Note: the PDK is modified. The flow below ran on IHP SG13G2 with a modified .lib file, in which the cells' delays, pin capacitances and power were randomly rescaled. The results are therefore not those of the original IHP SG13G2. The other PDK files (.lef, .gds, wire RC) are unchanged.

<file path="src/rtl/risc_v_pkg.sv">
// Shared encodings and widths for the memory arbiter.
package risc_v_pkg;

  localparam int XLEN = 32;
  localparam int BE_W = 4;

  typedef enum logic {
    ST_IDLE = 1'b0,
    ST_WAIT = 1'b1
  } state_t;

  typedef enum logic [1:0] {
    OWN_NONE = 2'b00,
    OWN_I    = 2'b01,
    OWN_D    = 2'b10
  } owner_t;

endpackage

</file>
<file path="src/rtl/mem_arbiter.sv">
// Two-port (fetch/data) arbiter onto a single fixed-latency memory, one access outstanding.
// Valid/ready: a request is taken in the cycle its gnt is 1; rvalid pulses one cycle with rdata.
module mem_arbiter
  import risc_v_pkg::*;
#(
  parameter int MEM_LAT      = 1,
  parameter int MAX_D_STREAK = 4
) (
  input  logic            clk,
  input  logic            rst,
  input  logic            i_req,
  input  logic [XLEN-1:0] i_addr,
  output logic            i_gnt,
  output logic            i_rvalid,
  output logic [XLEN-1:0] i_rdata,
  input  logic            d_req,
  input  logic            d_we,
  input  logic [XLEN-1:0] d_addr,
  input  logic [XLEN-1:0] d_wdata,
  input  logic [BE_W-1:0] d_be,
  output logic            d_gnt,
  output logic            d_rvalid,
  output logic [XLEN-1:0] d_rdata,
  output logic            mem_en,
  output logic            mem_we,
  output logic [XLEN-1:0] mem_addr,
  output logic [XLEN-1:0] mem_wdata,
  output logic [BE_W-1:0] mem_be,
  input  logic [XLEN-1:0] mem_rdata,
  output logic            busy,
  output logic [1:0]      dbg_owner
);

  state_t     state;
  owner_t     owner;
  logic [2:0] cnt;
  logic [3:0] d_streak;
  logic       store_q;
  logic       grant_i;
  logic       grant_d;

  // Grant is combinational so the access starts in the request cycle; reset masks it.
  always_comb begin
    grant_i = 1'b0;
    grant_d = 1'b0;
    if (!rst && state == ST_IDLE) begin
      if (i_req && (!d_req || d_streak == 4'(MAX_D_STREAK))) grant_i = 1'b1;
      else if (d_req)                                         grant_d = 1'b1;
    end
  end

  assign i_gnt     = grant_i;
  assign d_gnt     = grant_d;
  assign mem_en    = grant_i | grant_d;
  assign mem_we    = grant_d & d_we;
  assign mem_addr  = grant_i ? i_addr : (grant_d ? d_addr : '0);
  assign mem_wdata = grant_d ? d_wdata : '0;
  assign mem_be    = grant_i ? {BE_W{1'b1}} : (grant_d ? d_be : '0);
  assign busy      = (state == ST_WAIT);
  assign dbg_owner = owner;

  always_ff @(posedge clk or posedge rst) begin
    if (rst) begin
      state    <= ST_IDLE;
      owner    <= OWN_NONE;
      cnt      <= 3'd0;
      d_streak <= 4'd0;
      store_q  <= 1'b0;
      i_rvalid <= 1'b0;
      d_rvalid <= 1'b0;
      i_rdata  <= '0;
      d_rdata  <= '0;
    end else begin
      i_rvalid <= 1'b0;
      d_rvalid <= 1'b0;
      i_rdata  <= '0;
      d_rdata  <= '0;

      // Streak only counts data wins that actually kept a fetch waiting.
      if (!i_req || grant_i)                             d_streak <= 4'd0;
      else if (grant_d && d_streak < 4'(MAX_D_STREAK))   d_streak <= d_streak + 4'd1;

      case (state)
        ST_IDLE: begin
          if (grant_i || grant_d) begin
            state   <= ST_WAIT;
            owner   <= grant_i ? OWN_I : OWN_D;
            store_q <= grant_d & d_we;
            cnt     <= 3'd1;
          end
        end
        ST_WAIT: begin
          if (cnt == 3'(MEM_LAT)) begin
            state <= ST_IDLE;
            owner <= OWN_NONE;
            cnt   <= 3'd0;
            if (owner == OWN_I) begin
              i_rvalid <= 1'b1;
              i_rdata  <= mem_rdata;
            end else begin
              d_rvalid <= 1'b1;
              d_rdata  <= store_q ? '0 : mem_rdata;
            end
          end else begin
            cnt <= cnt + 3'd1;
          end
        end
        default: state <= ST_IDLE;
      endcase
    end
  end

endmodule

</file>
<file path="config.mk">
export PLATFORM = ihp-sg13g2
export DESIGN_NAME = mem_arbiter
export DESIGN_NICKNAME = d
export VERILOG_FILES = /design/src/rtl/risc_v_pkg.sv /design/src/rtl/mem_arbiter.sv
export SDC_FILE = /design/constraint.sdc
export NUM_CORES = 1
export LEC_CHECK = 0
export ABC_AREA = 1
export BUFFER_PORTS_ARGS = -buffer_cell sg13g2_buf_2
export CAP_MARGIN = 20
export CORE_MARGIN = 18
export CORE_UTILIZATION = 30
export CTS_CLUSTER_SIZE = 6
export DETAILED_ROUTE_END_ITERATION = 10
export GPL_TIMING_DRIVEN = 0
export LIB_FILES = /design/modified/sg13g2_stdcell_typ_1p20V_25C.lib
export SLEW_MARGIN = 20
export SYNTH_ARGS = -nofsm -noshare
export SYNTH_HDL_FRONTEND = slang
export SYNTH_SLANG_ARGS = --single-unit
</file>
<file path="constraint.sdc">
create_clock -name clk -period 2.84 [get_ports clk]
set_clock_uncertainty 0.2 [all_clocks]
set_input_delay 0.568 -clock clk [delete_from_list [all_inputs] [get_ports clk]]
set_output_delay 0.568 -clock clk [all_outputs]
set_load 0.05 [all_outputs]
</file>
<file path="ihp-sg13g2_excerpts/config.mk">
# Excerpt of ihp-sg13g2/config.mk
# The design's config.mk overrides what is set with ?=.
export DONT_USE_CELLS += \
sg13g2_lgcp_1 \
sg13g2_sighold \
sg13g2_slgcp_1 \
sg13g2_dfrbp_2
export CORE_MARGIN ?= 17.5
export PLACE_DENSITY ?= 0.65
export MIN_ROUTING_LAYER    ?= Metal2
export MAX_ROUTING_LAYER    ?= Metal5
</file>
<file path="ihp-sg13g2_excerpts/tech.lef">
# Excerpt of ihp-sg13g2/lef/sg13g2_tech.lef
LAYER Metal2
  TYPE ROUTING ;
  DIRECTION VERTICAL ;
  PITCH 0.48 ;
  WIDTH 0.20 ;
END Metal2
LAYER Metal3
  TYPE ROUTING ;
  DIRECTION HORIZONTAL ;
  PITCH 0.42 ;
  WIDTH 0.20 ;
END Metal3
LAYER Metal4
  TYPE ROUTING ;
  DIRECTION VERTICAL ;
  PITCH 0.48 ;
  WIDTH 0.20 ;
END Metal4
LAYER Metal5
  TYPE ROUTING ;
  DIRECTION HORIZONTAL ;
  PITCH 0.42 ;
  WIDTH 0.20 ;
END Metal5
# Excerpt of ihp-sg13g2/lef/sg13g2_stdcell.lef
SITE CoreSite
  CLASS CORE ;
  SIZE 0.48 BY 3.78 ;
END CoreSite
</file>
<file path="ihp-sg13g2_excerpts/setRC.tcl">
# Excerpt of ihp-sg13g2/setRC.tcl
# kohm/um and pF/um, for estimates until the routed wires are extracted.
set_layer_rc -layer Metal2 -resistance 2.53519E-03 -capacitance 1.69121E-04
set_layer_rc -layer Metal3 -resistance 1.54329E-03 -capacitance 1.82832E-04
set_layer_rc -layer Metal4 -resistance 6.31424E-04 -capacitance 1.66454E-04
set_layer_rc -layer Metal5 -resistance 6.84051E-04 -capacitance 8.57431E-05
set_wire_rc -signal -resistance 2.07259E-03 -capacitance 1.73072E-04
set_wire_rc -clock -resistance 2.48603E-03 -capacitance 1.44812E-04
</file>
<file path="ihp-sg13g2_excerpts/modified/cells.lib">
/* Modified .lib (not the original IHP SG13G2 values) */
/* An excerpt, not the whole library; the values are the modified ones that the flow read. Cells:
   for some kinds of gate, the type with the most instances after synthesis of the first run. Some
   cells of the worst setup path after synthesis of the first run are included. Some of that path's
   arcs have their delay table, with only the index points near the path's slews and loads. Where
   several tables fit an arc's edges, the slowest sets its delay; tables that set no delay on this
   path are left out. Further tables are examples, with their first few index points only. Other
   cells, attributes and tables are omitted. */
/* /design/modified/sg13g2_stdcell_typ_1p20V_25C.lib (modified) */
library (sg13g2_stdcell_typ_1p20V_25C) {
  delay_model : table_lookup;
  capacitive_load_unit (1,pf);
  leakage_power_unit : "1pW";
  time_unit : "1ns";
  voltage_unit : "1V";
  nom_voltage : 1.2;
  power_lut_template (POWER_7x7ds1) {
    variable_1 : input_transition_time;
    variable_2 : total_output_net_capacitance;
  }
  lu_table_template (TIMING_DELAY_7x7ds1) {
    variable_1 : input_net_transition;
    variable_2 : total_output_net_capacitance;
  }
  power_lut_template (passive_POWER_7x1ds1) {
    variable_1 : input_transition_time;
  }
  cell (sg13g2_a21o_1) {
    area : 12.7008;
    cell_leakage_power : 221.614;
    pin (X) {
      direction : "output";
      function : "((A1*A2)+B1)";
      timing () {
        related_pin : "B1";
        timing_sense : positive_unate;
        timing_type : combinational;
        when : "(A1 * !A2)";
        cell_rise (TIMING_DELAY_7x7ds1) {
          index_1 ("0.0186, 0.0966");
          index_2 ("0.039, 0.0648");
          values ( \
            "0.146209, 0.21063", \
            "0.178384, 0.242683" \
          );
        }
      }
      internal_power () {
        related_pin : "B1";
        rise_power (POWER_7x7ds1) {
          index_1 ("0.0186, 0.0966, 0.174");
          index_2 ("0.001, 0.0234, 0.039");
          values ( \
            "0.00626402, 0.0066811, 0.00668254", \
            "0.00590719, 0.00626116, 0.00639555", \
            "0.00591429, 0.00615002, 0.00616557" \
          );
        }
      }
    }
    pin (A1) {
      direction : "input";
      capacitance : 0.00252735;
    }
    pin (A2) {
      direction : "input";
      capacitance : 0.00261083;
    }
    pin (B1) {
      direction : "input";
      capacitance : 0.00244742;
    }
  }
  cell (sg13g2_buf_4) {
    area : 14.5152;
    cell_leakage_power : 502.657;
    pin (X) {
      direction : "output";
      function : "A";
      timing () {
        related_pin : "A";
        timing_sense : positive_unate;
        timing_type : combinational;
        cell_fall (TIMING_DELAY_7x7ds1) {
          index_1 ("0.0966, 0.174");
          index_2 ("0.001, 0.0936");
          values ( \
            "0.1288, 0.212921", \
            "0.160637, 0.247449" \
          );
        }
      }
    }
    pin (A) {
      direction : "input";
      capacitance : 0.00370215;
    }
  }
  cell (sg13g2_dfrbpq_1) {
    area : 48.9888;
    cell_leakage_power : 1036.35;
    pin (Q) {
      direction : "output";
      function : "IQ";
      timing () {
        related_pin : "CLK";
        timing_sense : non_unate;
        timing_type : rising_edge;
        cell_rise (TIMING_DELAY_7x7ds1) {
          index_1 ("0.0186, 0.0966, 0.174");
          index_2 ("0.001, 0.0234, 0.039");
          values ( \
            "0.143807, 0.203832, 0.243682", \
            "0.178372, 0.238926, 0.278883", \
            "0.201988, 0.26243, 0.302377" \
          );
        }
      }
    }
    pin (CLK) {
      direction : "input";
      capacitance : 0.0026312;
      internal_power () {
        rise_power (passive_POWER_7x1ds1) {
          index_1 ("0.0186, 0.0966, 0.174");
          values ( \
            "0.0161283, 0.0155643, 0.0156029" \
          );
        }
      }
    }
    pin (D) {
      direction : "input";
      capacitance : 0.00134864;
    }
    pin (RESET_B) {
      direction : "input";
      capacitance : 0.00483233;
    }
    ff (IQ,IQN) {
      clear : "RESET_B'";
      clocked_on : "CLK";
      next_state : "D";
    }
  }
  cell (sg13g2_inv_1) {
    area : 5.4432;
    cell_leakage_power : 81.9042;
    pin (Y) {
      direction : "output";
      function : "!(A)";
    }
    pin (A) {
      direction : "input";
      capacitance : 0.00266673;
    }
  }
  cell (sg13g2_inv_2) {
    area : 7.2576;
    pin (Y) {
      direction : "output";
      function : "!(A)";
      timing () {
        related_pin : "A";
        timing_sense : negative_unate;
        timing_type : combinational;
        cell_fall (TIMING_DELAY_7x7ds1) {
          index_1 ("0.0966, 0.174, 0.3294");
          index_2 ("0.001, 0.0468");
          values ( \
            "0.0427726, 0.146561", \
            "0.0537028, 0.188987", \
            "0.067416, 0.252345" \
          );
        }
      }
    }
    pin (A) {
      direction : "input";
      capacitance : 0.00527764;
    }
  }
  cell (sg13g2_nand2_1) {
    area : 7.2576;
    cell_leakage_power : 113.744;
    pin (Y) {
      direction : "output";
      function : "!(A*B)";
      timing () {
        related_pin : "A";
        timing_sense : negative_unate;
        timing_type : combinational;
        cell_rise (TIMING_DELAY_7x7ds1) {
          index_1 ("0.0186, 0.0966, 0.174");
          index_2 ("0.001, 0.0234");
          values ( \
            "0.0261257, 0.0998893", \
            "0.0502614, 0.14894", \
            "0.0623062, 0.187804" \
          );
        }
      }
    }
    pin (A) {
      direction : "input";
      capacitance : 0.00294365;
    }
    pin (B) {
      direction : "input";
      capacitance : 0.00303768;
    }
  }
  cell (sg13g2_nor2_1) {
    area : 7.2576;
    cell_leakage_power : 191.553;
    pin (Y) {
      direction : "output";
      function : "!(A+B)";
      internal_power () {
        related_pin : "B";
        rise_power (POWER_7x7ds1) {
          index_1 ("0.0186, 0.0966, 0.174");
          index_2 ("0.001, 0.0234, 0.039");
          values ( \
            "0.00307025, 0.00364451, 0.00364796", \
            "0.0029556, 0.00329636, 0.00334518", \
            "0.00316739, 0.00326596, 0.00329213" \
          );
        }
      }
    }
    pin (A) {
      direction : "input";
      capacitance : 0.00218929;
    }
    pin (B) {
      direction : "input";
      capacitance : 0.00210172;
    }
  }
  cell (sg13g2_nor2b_1) {
    area : 9.072;
    pin (Y) {
      direction : "output";
      function : "!(A+!B_N)";
      timing () {
        related_pin : "A";
        timing_sense : negative_unate;
        timing_type : combinational;
        cell_rise (TIMING_DELAY_7x7ds1) {
          index_1 ("0.0186, 0.0966");
          index_2 ("0.001, 0.0234, 0.039");
          values ( \
            "0.0392074, 0.186578, 0.286664", \
            "0.0646621, 0.22573, 0.325944" \
          );
        }
      }
    }
    pin (A) {
      direction : "input";
      capacitance : 0.00210491;
    }
    pin (B_N) {
      direction : "input";
      capacitance : 0.00163147;
    }
  }
  cell (sg13g2_o21ai_1) {
    area : 9.072;
    cell_leakage_power : 197.558;
    pin (Y) {
      direction : "output";
      function : "!((A1+A2)*B1)";
      timing () {
        related_pin : "A1";
        timing_sense : negative_unate;
        timing_type : combinational;
        cell_rise (TIMING_DELAY_7x7ds1) {
          index_1 ("0.0186, 0.0966");
          index_2 ("0.001, 0.0234");
          values ( \
            "0.108952, 0.364512", \
            "0.155418, 0.417332" \
          );
        }
      }
    }
    pin (A1) {
      direction : "input";
      capacitance : 0.00232637;
    }
    pin (A2) {
      direction : "input";
      capacitance : 0.00230501;
    }
    pin (B1) {
      direction : "input";
      capacitance : 0.00221464;
    }
  }
}
</file>
Results with the modified .lib:
==> After elaboration in Yosys (flattened, before gate mapping) <==
Index checks and enable logic that the tools add are counted.
{ "word_totals": {"reg_bits": 77, "latchBits": 0, "mem_bits_rw": 0, "romBits": 0, "in_bits": 137, "word_cells": 67, "memories": 0} }
{ "classes": {"add_sub_neg": 2, "multipliers": 0, "n_div": 0, "n_lt_le_gt_ge": 1, "n_eq_ne": 5, "shifts": 0, "n_mux": 35, "n_bitwise": 3, "reduce_logical": 12} }
{ "ops": {"columns": ["operator", "count"], "rows": [
  ["$mux 32", 10],
  ["$mux 4", 4],
  ["$mux 1", 13],
  ["$mux 2", 3],
  ["$mux 3", 2],
  ["$pmux 3 s2", 1],
  ["$add 4x1->4 const B", 1],
  ["$eq 4x3->1 const B", 1],
  ["$lt 4x3->1 const B", 1],
  ["$ne 2x1->1 const B", 2],
  ["$pmux 2 s2", 1],
  ["$reduce_and 2->1", 2],
  ["$add 3x1->3 const B", 1],
  ["$eq 3x1->1 const B", 1],
  ["$logic_and 1x1->1", 3],
  ["$logic_not 1->1", 3],
  ["$logic_or 1x1->1", 3],
  ["$eq 2x1->1 const B", 1],
  ["$pmux 1 s2", 1],
  ["$reduce_bool 2->1", 1],
  ["$and 1x1->1", 1],
  ["$not 1->1", 1],
  ["$or 1x1->1", 1]
]} }

==> Logic depth before layout (Yosys ltp) <==
Gate-level depths: netlist of the first run.
{ "logic_depth": {"word_depth": 8, "mapped_depth": 9, "depth_no_buf": 9} }

==> Least setup slack after synthesis of the first run <==
Ideal clock, no wire load.
{ "synth_path": {"kind": "input -> output", "from": "input port rst", "to": "output port mem_addr[10]", "arrival_ns": 1.640, "required_ns": 2.072, "setup_slack_ns": 0.432, "cell_stages": 7, "path_cell_list": "nor2_2 -> inv_2 -> nor3_2 -> inv_4 -> buf_4 -> nor2b_1 -> a21o_1"} }
{ "synth_via": {"word_cells_on_any_way": 6, "classes_between": "mux: 4; reduce/logical: 2"} }
{ "synth_rtl": {"columns": ["item", "line", "source"], "rows": [
  ["start: declaration", "mem_arbiter.sv:10", "input logic rst,"],
  ["$logic_not 1->1 (no line)", null, null],
  ["$logic_and 1x1->1", "mem_arbiter.sv:46", "if (!rst && state == ST_IDLE) begin"],
  ["$mux 1", "mem_arbiter.sv:46", null],
  ["named net i_gnt", "mem_arbiter.sv:13", "output logic i_gnt,"],
  ["$mux 32", "mem_arbiter.sv:56", "assign mem_addr = grant_i ? i_addr : (grant_d ? d_addr : '0);"],
  ["end: declaration", "mem_arbiter.sv:26", "output logic [XLEN-1:0] mem_addr,"]
]} }
The timed path passes the listed nets, and every way through them passes these cells.

==> Final worst setup path of the first run <==
{ "layout_path": {"from": "input port d_req", "to": "output port mem_addr[22]"} }
{ "layout_via": {"elab_chain_cells": 7, "word_cells_on_any_way": 10, "classes_between": "mux: 7; reduce/logical: 3"} }
{ "layout_rtl": {"columns": ["item", "line", "source"], "rows": [
  ["start: declaration", "mem_arbiter.sv:16", "input logic d_req,"],
  ["$logic_not 1->1", "mem_arbiter.sv:47", "if (i_req && (!d_req || d_streak == 4'(MAX_D_STREAK))) grant_i = 1'b1;"],
  ["$logic_or 1x1->1", "mem_arbiter.sv:47", null],
  ["$logic_and 1x1->1", "mem_arbiter.sv:47", null],
  ["$mux 1", "mem_arbiter.sv:47", null],
  ["$mux 1", "mem_arbiter.sv:46", null],
  ["$mux 32", "mem_arbiter.sv:56", null],
  ["$mux 32 (*)", "mem_arbiter.sv:56", null]
]} }
Every way passes the cells marked *; elsewhere a longest branch is shown, timed or not.

==> The excerpt's cells in the synthesized netlist of the first run <==
{ "synth_cell_usage": {"columns": ["cell", "count", "area_um2"], "rows": [
  ["dfrbpq_1", 77, 3772.1],
  ["nor2_1", 75, 544.3],
  ["nor2b_1", 62, 562.5],
  ["inv_1", 49, 266.7],
  ["a21o_1", 36, 457.2],
  ["buf_4", 10, 145.2],
  ["inv_2", 4, 29.0],
  ["nand2_1", 4, 29.0],
  ["o21ai_1", 3, 27.2],
  ["other types (13)", 39, 415.5],
  ["total", 359, 6248.8]
]} }

==> Slew, load and delay along the worst setup path after synthesis of the first run <==
Ideal clock, no wire load.
{ "synth_launch": {"kind": "input -> output", "input_arrival_ns": 0.5680} }
{ "synth_arcs": {"columns": ["cell", "arc", "edges", "input_slew_ns", "fanout", "load_cap_pF", "arc_delay_ns", "out_arrival_ns"], "rows": [
  ["nor2_2", "B -> Y", "fall -> rise", 0.0000, 3, 0.0140, 0.0711, 0.6391],
  ["inv_2", "A -> Y", "rise -> fall", 0.1012, 2, 0.0068, 0.0567, 0.6958],
  ["nor3_2", "B -> Y", "fall -> rise", 0.0383, 6, 0.0706, 0.4238, 1.1196],
  ["inv_4", "A -> Y", "rise -> fall", 0.5174, 6, 0.0217, 0.1254, 1.2450],
  ["buf_4", "A -> X", "fall -> fall", 0.1068, 10, 0.0205, 0.1508, 1.3958],
  ["nor2b_1", "A -> Y", "fall -> rise", 0.0432, 1, 0.0025, 0.0574, 1.4532],
  ["a21o_1", "B1 -> X", "rise -> rise", 0.0496, 1, 0.0500, 0.1864, 1.6396]
]} }
{ "synth_path_end": {"arrival_ns": 1.6396, "required_ns": 2.0720, "setup_slack_ns": 0.4324} }

Results with the modified .lib:
==> run metrics, run 1 <==
violated checks max-fanout violations; Die Height 180 µm; post-synth top area share 60.4%; total number of vias 3218; Placer Congestion 0.693; hold-fix buffers at CTS 0; WS Path Type input pin to primary output; vias per cell 4.70; remaining antenna violation count 0; max-fanout violation count 1; # H-tree levels 4; sequential area share after synthesis between 60% and 70%; post-placement worst setup slack -0.0373 ns; ant diodes 0; CP max FO 8; Clk pin slew, worst setup/hold paths 0.04 ns; Overflow after GRT 0; drt total wl between 15000 and 20000 µm; Skew-Pair Late Insertion Delay 0.39 ns; antenna violations before repair 0; Top cell by count, worst path buf_2; area leader, netlist dfrbpq_1; Starting DRT DRC Count 116; vias in the first global route 3671; DRC 0; CP Launch Type input pin; Slew HR 87.6%; max capacitance violation total 0; CP cell instances buf_2 > inv_1 > a21oi_2 > nor2_2 > nor2_2 > buf_4 > buf_2 > buf_4 > buf_2 > a21o_1 > buf_2; period utilization between 90% and 100%; RSZ-0062 raised after global routing false; dpl cell area 8970 µm²; drt pass-1 iters 4; Post-CTS Setup Inserts 0; Top FF cell, synth dfrbpq_1; final core area utilization 48.4%; critical path required time 2.07 ns; Mapped Cells 359; fraction of layout cells with a size suffix above 1 48.0%; core area 20100 µm²; TritonCTS Buffers 17; most frequent cell after synthesis dfrbpq_1; Initial Utilization a little under a third; Final Hold Viols 0; well tap count 0; largest net degree at the start of global routing 17; HPWL after DPL between 15000 and 20000 µm; io pins 278; Metal4 WL ~75 µm; Post-Syn Area per Cell 17.4 µm²; synth warn 1; Setup crit end kind primary output; cell area after synthesis 6250 µm²; Power Dens Cells 464 nW/µm²; status finished, violations left; first-pass GRT wire length approximately 28000 µm; Std-Cell Rows 37; Worst-Margin Slew 0.311 ns; #FFs+latches synth 77; Crit-path slowest cell buf_2; Area Growth Syn to Fin 55.9%; Max VDD drop 4200 µV; DIE AREA 32500 µm²; Crit path largest cell delay 0.19 ns; critical path data arrival time 1.93 ns; Synth area leaders dfrbpq_1 (60%), nor2b_1 (9.0%), nor2_1 (8.7%), a21o_1 (7.3%), inv_1 (4.3%); FMAX 371 MHz; min Tclk post-route between 2 and 3 ns; CTS tree done; worst hold-check path type flop to flop; Synth top cells by count dfrbpq_1 (77), nor2_1 (75), nor2b_1 (62); GRT Total Usage 7.92%; Max Slew Vio Count 0; Final setup viols 0; final instance area 9740 µm²; Fillers 1167; total power around 0.0045 W; routed wl Metal3 10500 µm; synth unique cells 22; clock sink total 77; Root Buffer Master buf_8; Syn Nets 496; nets 821; Buffers on Ports 277; wire length per cell approximately 28 µm; clock tree buffer depth 2; worst setup margin 0.143 ns; Die X 180 µm; Metal2 wire length around 8500 µm; Leak 1360 nW
==> kinds of logic after synthesis <==
group | share of synthesized area [%]
simple gates | 22.1
flops | 60.4
buf+inv | 8.19
compound gates | 9.32
==> placed cells by master, fill, tap and decap left out, types with 7 or more instances in the layout <==
cell      synthesis  routed
inv_1            49      52
buf_4            10      10
nor2_1           75      75
nor2b_1          62      62
buf_16            0      16
a21o_1           36      36
dfrbpq_1         77      77
a21oi_1           8       8
nor2_2            7       7
buf_2             0     279
buf_1             5      32
==> per-stage QoR <==
step,TNS [ns],std cells,hold slack (ns)
2_1_floorplan,0,359,0.0336
3_3_place_gp,-22.24,636,0.0461
3_5_place_dp,-0.283,665,0.0519
4_1_cts,0,685,0.0610
5_1_grt,0,685,0.0777
6_report,0,685,0.0610
==> final timing paths <==
kind	startpoint	end	slack (ns)	depth (start not counted)
worst min-delay path	cnt[2]	cnt[2]	0.06	1
max in group asynchronous	rst	d_rdata[4]	1.02	6
worst max-delay path	d_req	mem_addr[22]	0.14	11
worst min register to register	cnt[2]	cnt[2]	0.06	1
min in group asynchronous	rst	i_rvalid	0.69	4
worst max register to register	cnt[0]	i_rdata[2]	1.40	8
==> registers in the layout, summed over array words and instances (netlist names) <==
register and cells:
d_rdata 32, cnt 3, store_q 1, dbg_owner 2, i_rvalid 1, i_rdata 32
busy 1, d_rvalid 1, d_streak 4
==> where the power goes <==
part | total (W) | internal [W] | switching (W)
sequential | 0.00254 | 0.00250 | 0.0000399
combinational | 0.000959 | 0.000297 | 0.000662
clock | 0.00102 | 0.000683 | 0.000338
total | 0.00452 | 0.00348 | 0.00104
==> routing by layer <==
layer   part of all wire (%)  GRT usage, %
Metal3                    55          15.1
Metal2                    45          16.7
Metal5                     0             0
Metal4                  0.39             0
==> critical path, delay by kind of cell <==
| kind | cells | cell delay [ns] |
|---|---|---|
| compound gates | 2 | 0.19 |
| buf+inv | 7 | 1.00 |
| simple gates | 2 | 0.17 |
==> cell type report <==
type | instances | area (µm²) | share of cell area, %
Buffer | 16 | 205 | 2.10
Clock buffer | 17 | 749 | 7.69
Clock inverter | 3 | 16.3 | 0.168
Inverter | 54 | 307 | 3.15
Multi-Input combinational cell | 212 | 1970 | 20.2
Sequential cell | 77 | 3770 | 38.7
Timing Repair Buffer | 306 | 2730 | 28.0
==> what timing repair did <==
item,CTS,global route
setup endpoints to repair,8,8
resized for setup,1,1
pin swaps,0,0
No activity file was read; power rests on OpenSTA's default activity.
==> run 2: changes to the inputs <==
Settings changed: ABC_AREA 1 to not set, PLACE_DENSITY set to 0.6.
Clock period 2.84 ns to 3.1 ns, I/O delays scaled along.
Results with the modified .lib:
==> run 2 against run 1 <==
Net effect:
- the flow still finishes with violations (max-fanout violations)
- global-route usage up 0.17 points
- critical path depth unchanged
- power fell by 2.5%
- largest cell class unchanged
- worst hold slack gained 0.030 ns
- first-iteration DRC count increased by 44%
- synthesized cell count is 1.1% higher
- via count up 14%
- critical path type unchanged
- design area rose by 3.3%
==> run metrics, run 2 <==
Synth top cells by count and2_1 (99), dfrbpq_1 (77), nand2_1 (40) (was dfrbpq_1 (77), nor2_1 (75), nor2b_1 (62)); FMAX 337 MHz; Final Hold Viols 0 (unchanged); combinational power share 24.9% (was 21.2%); Overflow after GRT 0 (unchanged); max capacitance violation total 0 (unchanged); area leader, netlist dfrbpq_1 (unchanged); #FFs+latches synth 77 (unchanged); clock tree buffer depth 2 (unchanged); Clk pin slew, worst setup/hold paths 0.04 ns (about the same); Root Buffer Master buf_8 (unchanged); Max VDD drop 4770 µV (was 4200 µV); Buffers on Ports 277 (unchanged); CTS tree done (unchanged); Regs by FF count d_rdata x32, i_rdata x32, d_streak x4 (unchanged); Slew HR 84.5% (was 87.6%); wire length per cell 29.7 µm (was 27.8 µm); commonest non-fill, non-tap cell in the layout buf_2 (unchanged); largest net degree at the start of global routing 17 (unchanged); DP Cell Count 681 (was 665); vias in the first global route 3807 (was 3671); Initial Utilization 30.7% (was 31.0%); Top FF cell, synth dfrbpq_1 (unchanged); Area Growth Syn to Fin 55.8% (was 55.9%); register area 3770 µm² (unchanged); final instance area 10100 µm² (was 9740 µm²); Final setup viols 0 (unchanged); worst setup margin 0.132 ns (was 0.143 ns); Post-Syn Area per Cell 17.8 µm² (was 17.4 µm²); Crit-path slowest cell buf_2 (unchanged); dpl cell area 9270 µm² (was 8970 µm²); total number of vias 3667 (was 3218); violated checks max-fanout violations (unchanged); Psw 0.00109 W (was 0.00104 W); R2R depth 9 (was 8); first-pass GRT wire length 29600 µm (was 28200 µm); HPWL after DPL 17600 µm (was 16500 µm); Int Pwr 0.00332 W (was 0.00348 W); Finished Layout Cells 701 (was 685); Stages on worst setup path 11 (unchanged); commonest cells after routing, fill and taps aside buf_2 (287), and2_1 (99), dfrbpq_1 (77) (was buf_2 (279), dfrbpq_1 (77), nor2_1 (75)); remaining antenna violation count 0 (unchanged); io pins 278 (unchanged); drt total wl 20900 µm (was 19100 µm); Top delay family on crit path buffers and inverters (unchanged); WHS Path Cells 2 (was 1); ant diodes 0 (unchanged); Placer Congestion 0.655 (was 0.693); Syn Nets 500 (was 496); Die X 183 µm (was 180 µm); worst hold-check path type flop to flop (unchanged); synth unique cells 25 (was 22); core area 21000 µm² (was 20100 µm²); CP cell instances buf_2 > or2_1 > buf_4 > nor2_2 > and2_1 > buf_8 > buf_2 > buf_8 > buf_1 > and2_1 > buf_2 (was buf_2 > inv_1 > a21oi_2 > nor2_2 > nor2_2 > buf_4 > buf_2 > buf_4 > buf_2 > a21o_1 > buf_2); Skew-Pair Late Insertion Delay 0.39 ns (about the same); Power Dens Cells 438 nW/µm² (was 464 nW/µm²); Leak 1420 nW (was 1360 nW); vias per cell 5.23 (was 4.70); Post-CTS Setup Inserts 0 (unchanged); Top cell by count, worst path buf_2 (unchanged); CP max FO 8 (unchanged); Mapped Cells 363 (was 359); sequential area share after synthesis 58.4% (was 60.4%); critical path data arrival time 2.15 ns (was 1.93 ns); cell area after synthesis 6460 µm² (was 6250 µm²); min Tclk post-route 2.97 ns; sw frac 24.6% (was 23.0%); Worst-Margin Slew 0.389 ns (was 0.311 ns); clock sink total 77 (unchanged); Die Height 183 µm (was 180 µm); fraction of layout cells with a size suffix above 1 46.1% (was 48.0%); Fillers 1214 (was 1167); nets 837 (was 821); GRT Total Usage 8.09% (was 7.92%); Std-Cell Rows 38 (was 37); CP Buf/Inv Count 7 (unchanged); clock power share 21.1% (was 22.6%); Crit path largest cell delay 0.19 ns (about the same); synth warn 1 (unchanged); Flop pwr share 54.0% (was 56.2%); CP Launch Type input pin (unchanged); post-placement worst setup slack -0.0872 ns (was -0.0373 ns); most frequent cell after synthesis and2_1 (was dfrbpq_1); drt pass-1 iters 4 (unchanged); DRC 0 (unchanged); status finished, violations left (unchanged); critical path required time 2.28 ns (was 2.07 ns); multi-input logic area 2270 µm² (was 1970 µm²); Max Slew Vio Count 0 (unchanged); post-synth top area share 58.4% (was 60.4%); DIE AREA 33400 µm² (was 32500 µm²); well tap count 0 (unchanged); Setup crit end kind primary output (unchanged); max-fanout violation count 1 (unchanged); # H-tree levels 4 (unchanged); TritonCTS Buffers 17 (unchanged); Starting DRT DRC Count 167 (was 116); RSZ-0062 raised after global routing false (unchanged); period utilization 95.7%; Synth area leaders dfrbpq_1 (58%), and2_1 (14%), nand4_1 (5.7%), o21ai_1 (5.2%), nand2_1 (4.5%) (was dfrbpq_1 (60%), nor2b_1 (9.0%), nor2_1 (8.7%), a21o_1 (7.3%), inv_1 (4.3%)); antenna violations before repair 0 (unchanged); WS Path Type input pin to primary output (unchanged)
## run 2: final timing paths
| kind | startpoint | slack [ns] | to |
|---|---|---|---|
| setup reg to reg | busy | 1.38 | dbg_owner[0] |
| min in group asynchronous | rst | 0.49 | i_rdata[9] |
| hold / removal | d_streak[3] | 0.09 | d_streak[3] |
| hold reg to reg | d_streak[3] | 0.09 | d_streak[3] |
| max in group asynchronous | rst | 1.27 | i_rdata[28] |
| setup / recovery | rst | 0.13 | mem_wdata[21] |
## run 2: final cells by class
type	count	area share [%]
Clock buffer	17	7.44
Inverter	6	0.324
Clock inverter	3	0.162
Timing Repair Buffer	318	28.2
Buffer	31	3.88
Sequential cell	77	37.5
Multi-Input combinational cell	249	22.5
## run 2: cell families (layout without fill, tap and decap cells)
logic type / after synthesis / in the layout / share of synthesized area (%)
flip-flops: 77 / 77 / 58.4
buffers and inverters: 37 / 375 / 6.54
AND/OR/NAND/NOR: 199 / 199 / 27.8
AO/OA/AOI/OAI: 49 / 49 / 7.02
XOR/XNOR: 1 / 1 / 0.225
## run 2: power groups by stage
stage	Sequential, W	Clock (W)	Combinational (W)
4_1_cts	0.00238	0.000948	0.00111
6_report	0.00238	0.000932	0.00110
5_1_grt	0.00239	0.000984	0.00117
3_5_place_dp	0.00241	0	0.00110
3_3_place_gp	0.00241	0	0.00107
2_1_floorplan	0.00267	0	0.000497
## run 2: worst reg2reg max path: cells and delay by family, from the launching register on
kind	cells	stage delay (ns)
AND/OR/NAND/NOR	3	0.43
AO/OA/AOI/OAI	1	0.05
buffers and inverters	5	0.71
flip-flops	1	0.22
## run 2: timing repair
action                                  CTS  global route
resized for setup                         1             8
hold buffers                              0             0
pin swaps                                 0             0
endpoints found under the setup margin   14            30
## run 2: per-layer routing
metal	track usage, %	vias to the layer above	routed length (µm)
Metal4	0	0	165
Metal2	18.8	1671	10400
Metal1	-	1946	-
Metal3	14.0	50	10300
Metal5	0	-	0
## run 2: stage by stage
step	total power [W]	TNS (ns)	hold slack [ns]	utilization, %
detailed placement	0.00351	-0.567	0.0808	44.1
global placement	0.00348	-2.52	0.0758	42.7
finish	0.00441	0	0.0909	47.9
CTS	0.00444	0	0.0898	47.7
floorplan	0.00316	0	0.0520	-
global route	0.00455	0	0.111	47.9
==> run 3: changes to the inputs <==
--- a/config.mk
+++ b/config.mk
@@ -14,5 +14,5 @@
 export GPL_TIMING_DRIVEN = 0
 export LIB_FILES = /design/modified/sg13g2_stdcell_typ_1p20V_25C.lib
-export PLACE_DENSITY = 0.6
+export PLACE_DENSITY = 0.59
 export SLEW_MARGIN = 20
 export SYNTH_ARGS = -nofsm -noshare
==> constraint.sdc (replaced) <==
create_clock -name clk -period 3.36 [get_ports clk]
set_clock_uncertainty 0.2 [all_clocks]
set_input_delay 0.672 -clock clk [delete_from_list [all_inputs] [get_ports clk]]
set_output_delay 0.672 -clock clk [all_outputs]
set_load 0.005 [all_outputs]
Results with the modified .lib:
==> run 3 against run 2 <==
Net effect:
- the run still ends with max-fanout violations unresolved
- register-to-register slack improved by 0.14 ns
- count of clock-buffer cells in the layout did not move
- power fell by 17%
- via count fell by 1.0%
- sequential share of layout area rose by 0.10 points
- largest power group unchanged
==> run metrics, run 3 (synthesized netlist as in run 2, its figures left out) <==
status finished, violations left (unchanged); violated checks max-fanout violations (unchanged); RSZ-0062 raised after global routing false (unchanged); TritonCTS Buffers 17 (unchanged); max capacitance violation total 0 (unchanged); antenna violations before repair 0 (unchanged); Die Height 183 µm (unchanged); # H-tree levels 4 (unchanged); Crit-path slowest cell buf_1 (was buf_2); first-pass GRT wire length 29900 µm (was 29600 µm); CTS tree done (unchanged); Final setup viols 0 (unchanged); core area 21000 µm² (unchanged); Max VDD drop 9430 µV (was 4770 µV); CP max FO 8 (unchanged); Die X 183 µm (unchanged); Hold Path Origin d_streak[3] (unchanged); hold-fix buffers at CTS 0 (unchanged); commonest non-fill, non-tap cell in the layout buf_2 (unchanged); Placer Congestion 0.657 (was 0.655); critical path required time 2.49 ns (was 2.28 ns); Fillers 1220 (was 1214); remaining antenna violation count 0 (unchanged); Regs by FF count d_rdata x32, i_rdata x32, d_streak x4 (unchanged); Setup TNS Final 0 ns (unchanged); vias per cell 5.18 (was 5.23); DRC 0 (unchanged); drt total wl 20700 µm (was 20900 µm); min Tclk post-route 3.09 ns; Top cell by count, worst path buf_2 (unchanged); FMAX roughly 320 MHz; Power Dens Cells 366 nW/µm² (was 438 nW/µm²); DIE AREA 33400 µm² (unchanged); Crit path largest cell delay 0.23 ns (was 0.19 ns); Slew HR 85.0% (was 84.5%); Post-CTS Setup Inserts 0 (unchanged); WHS Path Cells 2 (unchanged); clock tree buffer depth 2 (unchanged); total power 0.00368 W (was 0.00441 W); Overflow after GRT 0 (unchanged); clock sink total 77 (unchanged); drt pass-1 iters 4 (unchanged); R2R depth 9 (unchanged); well tap count 0 (unchanged); WS Path Type input pin to primary output (unchanged); max-fanout violation count 1 (unchanged); critical path data arrival time 2.22 ns (was 2.15 ns); Starting DRT DRC Count 162 (was 167); vias in the first global route 3801 (was 3807); nets 837 (unchanged); Std-Cell Rows 38 (unchanged); commonest cells after routing, fill and taps aside buf_2 (284), and2_1 (99), dfrbpq_1 (77) (was buf_2 (287), and2_1 (99), dfrbpq_1 (77)); Setup crit end kind primary output (unchanged); Final Hold Viols 0 (unchanged); period utilization 91.9%; total number of vias 3630 (was 3667); R2R setup slack 1.52 ns (was 1.38 ns); final core area utilization 47.7% (was 47.9%); Clk pin slew, worst setup/hold paths 0.04 ns (about the same); worst hold-check path type flop to flop (unchanged); Area Growth Syn to Fin 55.3% (was 55.8%); Root Buffer Master buf_8 (unchanged); Resize count post-CTS 0 (was 1); CP Launch Type input pin (unchanged); io pins 278 (unchanged); largest net degree at the start of global routing 17 (unchanged); Leak 1420 nW (about the same); ant diodes 0 (unchanged); wire length per cell 29.6 µm (was 29.7 µm); fraction of layout cells with a size suffix above 1 45.2% (was 46.1%); origin of the critical flop-to-flop path busy (unchanged); Buffers on Ports 277 (unchanged); GRT Total Usage 8.24% (was 8.09%); Initial Utilization 30.7% (unchanged); Skew-Pair Late Insertion Delay 0.40 ns (was 0.39 ns); CP cell instances buf_2 > nor2_1 > buf_2 > buf_8 > buf_1 > buf_2 > buf_1 > nand4_1 > o21ai_1 > buf_2 (was buf_2 > or2_1 > buf_4 > nor2_2 > and2_1 > buf_8 > buf_2 > buf_8 > buf_1 > and2_1 > buf_2); reg2reg end store_q (was dbg_owner[0]); Worst Hold End d_streak[3] (unchanged); Worst-Margin Slew 0.377 ns (was 0.389 ns); HPWL after DPL 17700 µm (was 17600 µm); Max Slew Vio Count 0 (unchanged)
==> run 3: routing by layer <==
layer   GRT usage, %  wire length, µm
Metal2          19.2             9980
Metal3          14.3            10300
Metal4             0              432
Metal5             0                0
==> run 3: area by class of cell <==
cell class	instances	area (µm²)	share of cell area (%)
Clock inverter	3	16.3	0.163
Multi-Input combinational cell	249	2270	22.6
Buffer	31	390	3.89
Clock buffer	17	749	7.46
Sequential cell	77	3770	37.6
Timing Repair Buffer	318	2810	28.0
Inverter	6	32.7	0.325
==> run 3: through the flow <==
stage	setup slack (ns)	instances	hold WS, ns	instance area [µm²]
final	0.271	701	0.0875	10000
after global routing	0.0844	701	0.113	10000
after CTS	0.249	701	0.0912	10000
after detailed placement	0.260	681	0.0836	9270
after global placement	0.111	640	0.0744	8980
after floorplan	0.738	363	0.0520	6460
==> run 3: where the power goes <==
group          total (W)  switching [W]  internal [W]
Combinational   0.000620       0.000294      0.000326
Sequential       0.00219      0.0000411       0.00215
Clock           0.000864       0.000285      0.000578
==> run 3: how the worst max path moves through the flow <==
stage,start,end,slack (ns),cells after the start
3_5_place_dp,rst,mem_wdata[25],0.26,11
2_1_floorplan,rst,busy,0.74,1
3_3_place_gp,rst,i_rdata[9],0.11,2
5_1_grt,rst,mem_addr[28],0.08,10
6_report,rst,mem_addr[18],0.27,10
4_1_cts,rst,mem_wdata[25],0.25,11
==> run 3: worst max-delay path: cells and delay by family <==
kind | cells | cell delay (ns)
buffers and inverters | 7 | 1.15
and+or+nand+nor | 2 | 0.26
AOI/OAI and AO/OA | 1 | 0.13
